**src/rtl/foc_axis_block_detector.sv**
```systemverilog
// rtl/foc_axis_block_detector.sv - per-channel AXI-Stream stall detector feeding the dataflow deadlock monitors
module foc_axis_block_detector #(
    parameter int                NUM_CH   = 10,
    parameter int                IDX_W    = 4,
    parameter int                CNT_W    = 16,
    parameter int                THRESH   = 1024,
    parameter logic [NUM_CH-1:0] DIR_MASK = 10'h000
) (
    input  logic              clock,
    input  logic              reset,
    input  logic [NUM_CH-1:0] ch_valid,
    input  logic [NUM_CH-1:0] ch_ready,
    input  logic [NUM_CH-1:0] ch_enable,
    input  logic              clear,
    output logic [NUM_CH-1:0] axis_block_sigs,
    output logic              any_block,
    output logic              first_valid,
    output logic [IDX_W-1:0]  first_ch,
    output logic [7:0]        event_cnt
);

    typedef enum logic [1:0] {
        ST_IDLE    = 2'd0,
        ST_COUNT   = 2'd1,
        ST_BLOCKED = 2'd2
    } ch_state_e;

    localparam logic [CNT_W-1:0] CNT_ONE  = CNT_W'(1);
    localparam logic [CNT_W-1:0] CNT_LAST = CNT_W'(THRESH - 1);

    logic [NUM_CH-1:0] stall;
    ch_state_e         state_q [NUM_CH];
    ch_state_e         state_d [NUM_CH];
    logic [CNT_W-1:0]  cnt_q   [NUM_CH];
    logic [CNT_W-1:0]  cnt_d   [NUM_CH];
    logic [NUM_CH-1:0] block_q, block_d;
    logic              any_block_q, any_block_d;
    logic              first_valid_q, first_valid_d;
    logic [IDX_W-1:0]  first_ch_q, first_ch_d;
    logic [7:0]        event_cnt_q, event_cnt_d;
    logic [IDX_W-1:0]  lowest_idx;
    logic              new_block;

    // Producer side stalls on valid without ready; consumer side on ready without valid.
    always_comb begin
        stall = (DIR_MASK & ch_valid & ~ch_ready) | (~DIR_MASK & ch_ready & ~ch_valid);
    end

    always_comb begin
        for (int i = 0; i < NUM_CH; i++) begin
            state_d[i] = state_q[i];
            cnt_d[i]   = cnt_q[i];
            if (!ch_enable[i]) begin
                state_d[i] = ST_IDLE;
                cnt_d[i]   = '0;
            end else begin
                case (state_q[i])
                    ST_IDLE: begin
                        if (stall[i]) begin
                            if (THRESH == 1) begin
                                state_d[i] = ST_BLOCKED;
                                cnt_d[i]   = '0;
                            end else begin
                                state_d[i] = ST_COUNT;
                                cnt_d[i]   = CNT_ONE;
                            end
                        end
                    end
                    ST_COUNT: begin
                        if (!stall[i]) begin
                            state_d[i] = ST_IDLE;
                            cnt_d[i]   = '0;
                        end else if (cnt_q[i] == CNT_LAST) begin
                            state_d[i] = ST_BLOCKED;
                        end else begin
                            cnt_d[i] = cnt_q[i] + CNT_ONE;
                        end
                    end
                    ST_BLOCKED: begin
                        if (!stall[i]) begin
                            state_d[i] = ST_IDLE;
                            cnt_d[i]   = '0;
                        end
                    end
                    default: begin
                        state_d[i] = ST_IDLE;
                        cnt_d[i]   = '0;
                    end
                endcase
            end
            block_d[i] = (state_d[i] == ST_BLOCKED);
        end
    end

    // Descending scan so the lowest set index wins.
    always_comb begin
        lowest_idx = '0;
        for (int i = NUM_CH - 1; i >= 0; i--) begin
            if (block_d[i]) begin
                lowest_idx = IDX_W'(i);
            end
        end
    end

    always_comb begin
        any_block_d   = |block_d;
        new_block     = |(block_d & ~block_q);
        first_valid_d = first_valid_q;
        first_ch_d    = first_ch_q;
        event_cnt_d   = event_cnt_q;
        if (clear) begin
            first_valid_d = 1'b0;
            first_ch_d    = '0;
            event_cnt_d   = '0;
        end else begin
            if (!first_valid_q && any_block_d) begin
                first_valid_d = 1'b1;
                first_ch_d    = lowest_idx;
            end
            if (new_block && (event_cnt_q != 8'hFF)) begin
                event_cnt_d = event_cnt_q + 8'd1;
            end
        end
    end

    always_ff @(posedge clock) begin
        if (reset) begin
            for (int i = 0; i < NUM_CH; i++) begin
                state_q[i] <= ST_IDLE;
                cnt_q[i]   <= '0;
            end
            block_q       <= '0;
            any_block_q   <= 1'b0;
            first_valid_q <= 1'b0;
            first_ch_q    <= '0;
            event_cnt_q   <= '0;
        end else begin
            for (int i = 0; i < NUM_CH; i++) begin
                state_q[i] <= state_d[i];
                cnt_q[i]   <= cnt_d[i];
            end
            block_q       <= block_d;
            any_block_q   <= any_block_d;
            first_valid_q <= first_valid_d;
            first_ch_q    <= first_ch_d;
            event_cnt_q   <= event_cnt_d;
        end
    end

    assign axis_block_sigs = block_q;
    assign any_block       = any_block_q;
    assign first_valid     = first_valid_q;
    assign first_ch        = first_ch_q;
    assign event_cnt       = event_cnt_q;

endmodule

```
**config.mk**
```make
export PLATFORM = asap7
export DESIGN_NAME = foc_axis_block_detector
export DESIGN_NICKNAME = d
export VERILOG_FILES = /design/src/rtl/foc_axis_block_detector.sv
export SDC_FILE = /design/constraint.sdc
export NUM_CORES = 1
export LEC_CHECK = 0
export BUFFER_PORTS_ARGS = -buffer_cell BUFx2_ASAP7_75t_R
export CORE_UTILIZATION = 61
export CORNER = WC
export DETAILED_ROUTE_END_ITERATION = 16
export PLACE_DENSITY = 0.81
export SETUP_SLACK_MARGIN = 5.0
export SKIP_LAST_GASP = 1
export SLEW_MARGIN = 20
export SYNTH_ARGS = -nofsm -noshare
export SYNTH_HDL_FRONTEND = slang
export SYNTH_SLANG_ARGS = --single-unit
```
**constraint.sdc**
```tcl
# times in ps, capacitances in fF
create_clock -name clock -period 710 [get_ports clock]
set_clock_uncertainty 15 [all_clocks]
set_input_delay 142 -clock clock [delete_from_list [all_inputs] [get_ports clock]]
set_output_delay 142 -clock clock [all_outputs]
set_load 1 [all_outputs]
```
==> results of run 1 <==
per-layer routing:
metal,share of wire,track usage,vias up
M7,0,0,-
M6,0,0,0
M5,0.023,0.0199,0
M4,0.070,0.0270,54
M3,0.49,0.190,454
M2,0.41,0.228,5228
M1,-,-,4026
registers in the layout (all words and copies together), names as in the netlist:
| signal | flops |
|---|---|
| cnt_q | 160 |
| any_block | 1 |
| first_valid | 1 |
| first_ch | 4 |
| state_q | 11 |
| axis_block_sigs | 9 |
| event_cnt | 8 |
report_power, final:
| part | total, mW | leakage (nW) | internal, mW | switching (mW) |
|---|---|---|---|---|
| clock network | 0.235 | 133 | 0.137 | 0.0972 |
| registers | 0.257 | 487 | 0.256 | 0.00124 |
| logic | 0.0242 | 1410 | 0.00973 | 0.0131 |
Yosys cell counts, drive strengths merged, types with 2 or more instances:
cell type	count	area share
OR3	75	0.045
OAI21	60	0.048
OR4	44	0.031
AND3	148	0.089
OA21	45	0.032
AO221	3	0.0030
AND5	17	0.014
AND4	31	0.022
OR2	31	0.019
DFFHQN	194	0.39
NAND2	76	0.046
NAND3	2	0.0022
AO31	5	0.0080
BUF	57	0.030
OR5	16	0.013
NOR2	28	0.017
AOI21	13	0.010
AND2	86	0.052
OA211	28	0.022
AO32	7	0.0056
XNOR2	6	0.0066
AOI22	2	0.0020
AO21	24	0.014
INV	71	0.021
NOR3	15	0.017
XOR2	35	0.039
path summary, 6_finish.rpt:
path	start	to	slack [ps]	cells past startpoint
worst max-delay path	cnt_q[3][0]	cnt_q[3][13]	107	6
worst min-delay path	reset	any_block	26	2
worst max register to register	cnt_q[3][0]	cnt_q[3][13]	107	6
worst min register to register	cnt_q[7][6]	cnt_q[7][6]	80	1
metrics by stage:
| step | area (um^2) | hold WS, ps | setup WS (ps) |
|---|---|---|---|
| final | 155 | 26.0 | 107 |
| after global routing | 155 | 19.8 | 98.4 |
| after CTS | 155 | 23.0 | 109 |
| after detailed placement | 148 | 75.2 | 101 |
| after global placement | 148 | 72.9 | 110 |
| after floorplan | 145 | 69.9 | 129 |
kinds of logic after synthesis:
family	count (synthesis)
AO/OA/AOI/OAI	190
XOR/XNOR	41
buffers and inverters	128
flip-flops	194
AND/OR/NAND/NOR	569
final cells by class:
| class | count | share of cell area |
|---|---|---|
| flip-flops and latches | 194 | 0.364 |
| clock inverters | 7 | 0.00742 |
| clock buffers | 25 | 0.0362 |
| inverters | 71 | 0.0200 |
| repair buffers | 57 | 0.0268 |
| well taps | 112 | 0.0210 |
| multi-input cells | 800 | 0.524 |
==> results.py, run 1 <==
metrics = {
    "status": {
        "status": "completed",
    },
    "floorplanning": {
        "start_util": 0.625,
        "ios": 57,
        "coreArea_um2": 233,
        "core.rowCount": 56,
        "die_area_um2": 304,
        "die_x_um": 17.4,
        "die_y_um": 17.4,
    },
    "clocking": {
        "cts_tree": "built",
        "h-tree-depth": 4,
        "cts_resized": 0,
        "path_clk_slew_ps": 26,
        "cts-root-buf": "BUFx4",
        "postCtsHoldBufs": 0,
        "worstSkewPairLatency_ps": 131,
        "postCtsSetupRepairBufs": 0,
        "cts_sinks": 194,
        "cts_max_path_buffers": 2,
        "cts_buffers": 17,
    },
    "routing": {
        "drtIter0Drc": 247,
        "dr_wl_m3_mm": 1.16,
        "drtPass1Iterations": 4,
        "ant_nets": 0,
        "routed_wl_mm": 2.36,
        "wl_per_cell_um": 1.86,
        "vias_per_cell": 7.71,
        "via_count": 9762,
        "m2_length_um": 971,
        "wl_m4_um": 165,
        "drc": 0,
    },
    "sta": {
        "finalSetupTns_ps": 0,
        "finalHoldViolations": 0,
        "relSlewSlack": 0.563,
        "fmax_mhz": 1660,
        "tightest_slew_ps": 140,
        "setup_violations": 0,
        "drv_slew": 0,
        "rsz0062_at_grt": "false",
        "min_period_over_period": 0.849,
        "min_period_ps": 603,
    },
    "yosys": {
        "synth.cell_area_um2": 145,
        "syn_nets": 1155,
        "yosys.cell_types.count": 33,
        "synthAdderAreaFrac": 0,
        "synth_top_flop_cell": "DFFHQNx1",
        "synth_cells": 1122,
        "synth_comb_area_leader": "simple AND/OR/NAND/NOR gates",
        "ys_warn_count": 1,
        "ys_seq_area_frac": 0.389,
        "ys_async_sr_fraction": 0,
        "yosys_register_bits": 194,
        "synth_compound_area_frac": 0.149,
        "synth-simple-area-share": 0.365,
        "synth_xor_area_frac": 0.0452,
        "syn_area_per_cell_um2": 0.130,
    },
    "final_layout": {
        "final_cell_mix": "DFFHQNx1, AND3x1, AND2x2",
        "layout-drive-gt1-share": 0.287,
        "seqCellArea_um2": 56.6,
        "fill_cells": 1209,
        "final_common_cell": "DFFHQNx1",
        "multi_input_area_um2": 81.4,
        "stdcell_count": 1266,
        "nets": 1174,
        "area_delta_synth_final_pct": 6.81,
        "n_antenna_cell": 0,
        "fin_util": 0.667,
    },
    "global_routing": {
        "grt_max_degree": 18,
        "grt_overflow": 0,
        "grt_pass1_wl_mm": 3.93,
        "grt.total_usage": 0.0954,
        "grt_pass1_vias": 8864,
    },
    "place": {
        "place_inst": 1234,
        "portBuffers": 56,
        "dp_hpwl_mm": 1.75,
        "gp_congestion": 0.548,
    },
    "setup_path": {
        "slowest_delay_ps": 110,
        "path_class": "flop to flop",
        "setup.worst_path.start_class": "flop",
        "end_kind": "flop",
        "crit_path_cell_trace": "OR5x1 -> OR3x1 -> OR5x2 -> OR5x1 -> XOR2x2 -> AND2x2",
        "critPathBufInv": 0,
        "cp_common_cell": "OR5x1",
        "cp.arrival_ps": 695,
        "required_ps": 802,
        "cpMaxStageDelayCell": "DFFHQNx1",
        "critPathMaxFanout": 6,
        "critPathTopFamily": "simple AND/OR/NAND/NOR gates",
    },
    "pwr": {
        "power_density_nw_per_um2": 3320,
        "power.total_uw": 516,
        "peakVddDrop_v": 0.00200,
        "leakage_nw": 2030,
    },
    "job": {
        "maxCapViolCount": 0,
    },
    "worst_hold_path": {
        "hold_path.class": "primary input to flop",
    },
}
(Power assumes the default switching activity.)
==> inputs of run 2 (changes only) <==
--- a/config.mk
+++ b/config.mk
@@ -6,10 +6,10 @@
 export NUM_CORES = 1
 export LEC_CHECK = 0
 export BUFFER_PORTS_ARGS = -buffer_cell BUFx2_ASAP7_75t_R
-export CORE_UTILIZATION = 61
+export CORE_UTILIZATION = 56
 export CORNER = WC
 export DETAILED_ROUTE_END_ITERATION = 16
-export PLACE_DENSITY = 0.81
+export PLACE_DENSITY = 0.79
 export SETUP_SLACK_MARGIN = 5.0
 export SKIP_LAST_GASP = 1
 export SLEW_MARGIN = 20
==> constraint.sdc (replaced) <==
# times in ps, capacitances in fF
create_clock -name clock -period 520 [get_ports clock]
set_clock_uncertainty 15 [all_clocks]
set_input_delay 104 -clock clock [delete_from_list [all_inputs] [get_ports clock]]
set_output_delay 104 -clock clock [all_outputs]
set_load 1 [all_outputs]
==> results.py, run 2 (same netlist as run 1, synthesis figures left out) <==
metrics = {
    "clocking": {
        "worstSkewPairLatency_ps": 127,
        "h-tree-depth": 4,
        "path_clk_slew_ps": 26,
        "cts_tree": "built",
        "cts_sinks": 194,
        "cts_buffers": 17,
        "cts_max_path_buffers": 2,
        "cts-root-buf": "BUFx4",
    },
    "routing": {
        "wl_per_cell_um": 1.74,
        "via_count": 10800,
        "routed_wl_mm": 2.58,
        "drtPass1Iterations": 6,
        "drtIter0Drc": 285,
        "vias_per_cell": 7.31,
        "ant_nets": 0,
        "drc": 0,
    },
    "floorplanning": {
        "die_x_um": 18.1,
        "core.rowCount": 59,
        "die_area_um2": 328,
        "die_y_um": 18.1,
        "start_util": 0.569,
        "coreArea_um2": 255,
        "ios": 57,
    },
    "setup_path": {
        "setup.worst_path.start_class": "flop",
        "cpMaxStageDelayCell": "OR5x1",
        "cp_num_cells": 7,
        "crit_path_cell_trace": "OR5x1 -> OR3x1 -> OR5x2 -> BUFx3 -> OR3x1 -> XOR2x2 -> AND2x2",
        "cp.arrival_ps": 615,
        "critPathBufInv": 1,
        "reg2regPathDepth": 7,
        "path_class": "flop to flop",
        "cp_common_cell": "OR3x1",
        "required_ps": 610,
        "end_kind": "flop",
        "slowest_delay_ps": 88,
        "critPathMaxFanout": 4,
        "critPathTopFamily": "simple AND/OR/NAND/NOR gates",
    },
    "place": {
        "dp_hpwl_mm": 1.97,
        "gp_congestion": 0.549,
        "place_area_um2": 163,
        "portBuffers": 56,
    },
    "global_routing": {
        "grt_max_degree": 17,
        "grt_pass1_vias": 10000,
        "grt_overflow": 0,
        "grt.total_usage": 0.0952,
        "grt_pass1_wl_mm": 4.25,
    },
    "pwr": {
        "power_density_nw_per_um2": 3840,
        "power.total_uw": 655,
        "peakVddDrop_v": 0.00197,
        "leakage_nw": 2360,
    },
    "sta": {
        "drv_slew": 0,
        "min_period_ps": 525,
        "min_period_over_period": 1.01,
        "holdWs_ps": 12.8,
        "rsz0062_at_grt": "true",
        "finalSetupTns_ps": -8.90,
        "fmax_mhz": 1900,
        "relSlewSlack": 0.651,
        "setup_ws_ps": -5.12,
        "setup_violations": 2,
        "finalHoldViolations": 0,
        "tightest_slew_ps": 112,
    },
    "worst_hold_path": {
        "hold_path.class": "primary input to flop",
        "holdPathStages": 3,
    },
    "final_layout": {
        "layout-drive-gt1-share": 0.405,
        "final_common_cell": "BUFx2",
        "seqCellArea_um2": 56.6,
        "final_cell_mix": "BUFx2, DFFHQNx1, AND3x1",
        "area_delta_synth_final_pct": 17.3,
        "nets": 1383,
        "final_cell_area_um2": 170,
        "n_antenna_cell": 0,
        "fill_cells": 1312,
        "multi_input_area_um2": 82.5,
        "largest_reg_flops": 160,
        "top_register": "cnt_q",
    },
    "status": {
        "failed_checks": "negative setup slack",
        "status": "complete, but fails checks",
    },
    "job": {
        "maxCapViolCount": 0,
    },
}
## run 2: cell types whose count changed in the layout (fill, tap and decap cells not counted), sizes merged
cell     before  now
BUF          82  285
AND2         86   87
CKINVDC       2    1
INV          76   80
## run 2: tightest hold or removal path, cell delays in order
cell and delay (ps):
BUFx2 19, BUFx2 32, NOR2x1 19
## run 2: stage by stage
stage,instances,util,setup slack (ps)
CTS,1464,0.662,-0.665
global route,1479,0.667,-17.2
detailed placement,1431,0.639,-16.7
floorplan,1122,-,-60.2
finish,1479,0.667,-5.12
global placement,1431,0.639,-11.8
## run 2: worst paths after layout
| kind | from | slack (ps) | endpoint |
|---|---|---|---|
| max | cnt_q[3][3] | -5 | cnt_q[3][11] |
| min reg2reg | cnt_q[4][2] | 83 | cnt_q[4][2] |
| max reg2reg | cnt_q[3][3] | -5 | cnt_q[3][11] |
| min | reset | 13 | any_block |
## run 2: power breakdown
group / leakage [nW] / total [mW] / switching [mW] / internal, mW
clock network: 100 / 0.265 / 0.127 / 0.138
registers: 487 / 0.350 / 0.000796 / 0.349
logic: 1770 / 0.0390 / 0.0203 / 0.0169
total: 2360 / 0.655 / 0.148 / 0.504
## run 2: cell type report
cell class,count,share of cell area
Multi-Input combinational cell,801,0.484
Tap cell,118,0.0202
Clock inverter,10,0.00650
Sequential cell,194,0.332
Timing Repair Buffer,265,0.115
Clock buffer,20,0.0242
Inverter,71,0.0182
## run 2: metal layers
metal	part of all wire	track usage	vias to the layer above	routed length [um]
M7	0	0	-	0
M4	0.076	0.0222	60	197
M1	-	-	4442	-
M3	0.50	0.200	476	1300
M6	0	0	0	0
M5	0.018	0.0182	0	47
M2	0.40	0.222	5840	1030
## run 2: repair_timing
item	CTS	global route
hold buffers	1	0
cloned	0	1
gates resized for setup	4	8
endpoints found under the setup margin	19	26
hold endpoints to repair	1	0
pin swaps	3	22
setup buffers	2	14
==> inputs of run 3 (changes only) <==
--- a/config.mk
+++ b/config.mk
@@ -12,7 +12,6 @@
 export PLACE_DENSITY = 0.79
 export SETUP_SLACK_MARGIN = 5.0
 export SKIP_LAST_GASP = 1
-export SLEW_MARGIN = 20
 export SYNTH_ARGS = -nofsm -noshare
 export SYNTH_HDL_FRONTEND = slang
 export SYNTH_SLANG_ARGS = --single-unit
==> constraint.sdc (replaced) <==
# times in ps, capacitances in fF
create_clock -name clock -period 520 [get_ports clock]
set_clock_uncertainty 15 [all_clocks]
set_input_delay 78 -clock clock [delete_from_list [all_inputs] [get_ports clock]]
set_output_delay 78 -clock clock [all_outputs]
set_load 1 [all_outputs]
==> results.py, run 3 (same netlist as run 1, synthesis figures left out) <==
metrics = {
    "worst_hold_path": {
        "hold_path.class": "primary input to flop",
    },
    "final_layout": {
        "fill_cells": 1291,
        "final_cell_mix": "BUFx2, DFFHQNx1, AND3x1",
        "final_cell_area_um2": 170,
        "largest_reg_flops": 160,
        "top_register": "cnt_q",
        "n_antenna_cell": 0,
        "layout-drive-gt1-share": 0.390,
        "area_delta_synth_final_pct": 16.8,
        "nets": 1353,
        "final_common_cell": "BUFx2",
    },
    "clocking": {
        "cts_sinks": 194,
        "cts_tree": "built",
        "cts_max_path_buffers": 2,
        "path_clk_slew_ps": 28,
        "h-tree-depth": 4,
        "cts_buffers": 17,
        "cts-root-buf": "BUFx4",
        "worstSkewPairLatency_ps": 128,
    },
    "global_routing": {
        "grt_overflow": 0,
        "grt_pass1_wl_mm": 4.23,
        "grt_max_degree": 19,
        "grt.total_usage": 0.0944,
        "grt_pass1_vias": 9882,
    },
    "pwr": {
        "power_density_nw_per_um2": 4090,
        "peakVddDrop_v": 0.00266,
        "power.total_uw": 695,
        "leakage_nw": 2310,
    },
    "routing": {
        "routed_wl_mm": 2.53,
        "via_count": 10600,
        "drc": 0,
        "ant_nets": 0,
        "drtIter0Drc": 169,
        "vias_per_cell": 7.27,
        "drtPass1Iterations": 4,
        "wl_per_cell_um": 1.74,
    },
    "setup_path": {
        "required_ps": 609,
        "end_kind": "flop",
        "cp_common_cell": "OR5x1",
        "cpMaxStageDelayCell": "OR5x1",
        "critPathTopFamily": "simple AND/OR/NAND/NOR gates",
        "path_class": "flop to flop",
        "critPathBufInv": 1,
        "slowest_delay_ps": 92,
        "critPathMaxFanout": 4,
        "cp.arrival_ps": 621,
        "crit_path_cell_trace": "OR5x1 -> OR3x1 -> OR5x2 -> OR5x1 -> BUFx6f -> OAI21x1 -> AND3x2",
        "setup.worst_path.start_class": "flop",
    },
    "sta": {
        "setup_ws_ps": -12.3,
        "finalHoldViolations": 0,
        "relSlewSlack": 0.591,
        "min_period_ps": 532,
        "rsz0062_at_grt": "true",
        "min_period_over_period": 1.02,
        "tightest_slew_ps": 131,
        "setup_violations": 3,
        "fmax_mhz": 1880,
        "drv_slew": 0,
    },
    "place": {
        "dp_hpwl_mm": 1.90,
        "gp_congestion": 0.563,
        "portBuffers": 56,
        "place_area_um2": 161,
        "preCtsSetupSlack_ps": -20.4,
    },
    "status": {
        "failed_checks": "negative setup slack",
        "status": "complete, but fails checks",
    },
    "floorplanning": {
        "die_x_um": 18.1,
        "ios": 57,
        "core.rowCount": 59,
        "start_util": 0.569,
        "die_area_um2": 328,
        "coreArea_um2": 255,
        "die_y_um": 18.1,
    },
    "job": {
        "maxCapViolCount": 0,
    },
}
## run 3: metal layers
layer | wire (um) | vias up | GRT usage
M1 | - | 4385 | -
M2 | 1030 | 5719 | 0.223
M3 | 1300 | 405 | 0.198
M4 | 165 | 44 | 0.0201
M5 | 38 | 0 | 0.0169
M6 | 0 | 0 | 0
M7 | 0 | - | 0
## run 3: where the power goes
part           internal, mW  total [mW]  switching, mW
combinational        0.0157      0.0373         0.0200
sequential            0.349       0.350       0.000823
clock                 0.168       0.308          0.139
total                 0.533       0.695          0.160
## run 3: metrics by stage
stage               hold slack [ps]  utilization  std cells  setup TNS, ps
floorplan                      58.1            -       1122           -174
global placement               81.2        0.630       1402          -23.0
detailed placement             81.5        0.630       1402          -32.1
CTS                         0.00717        0.660       1438          -14.3
global route                 0.0538        0.665       1451          -61.5
finish                         4.08        0.665       1451          -24.0
## run 3: final timing paths
check	endpoint	cells after the start	slack (ps)	start
max reg2reg	cnt_q[3][15]	7	-12	cnt_q[3][4]
min reg2reg	cnt_q[4][2]	2	82	cnt_q[4][2]
min	cnt_q[3][0]	3	4	ch_enable[3]
max	cnt_q[3][15]	7	-12	cnt_q[3][4]
## run 3: worst register-to-register path, stage delays in order (launching register included)
cell and delay (ps):
DFFHQNx1 81, OR5x1 92, OR3x1 54, OR5x2 83, OR5x1 87, BUFx6f 39, OAI21x1 17, AND3x2 42
## run 3: timing repair
action / in CTS / in global routing
gates cloned: 0 / 1
setup buffers: 0 / 8
pin swaps: 6 / 12
hold buffers: 4 / 4
resized for setup: 0 / 4
hold endpoints to repair: 4 / 4
setup endpoints to repair: 4 / 17
## run 3: final cells by class
cell class	instances	area [um^2]	share of cell area
multi-input cells	801	82.1	0.483
flip-flops and latches	194	56.6	0.333
repair buffers	235	17.3	0.102
clock buffers	22	4.91	0.0289
well taps	118	3.44	0.0203
inverters	71	3.11	0.0183
clock inverters	10	2.41	0.0142
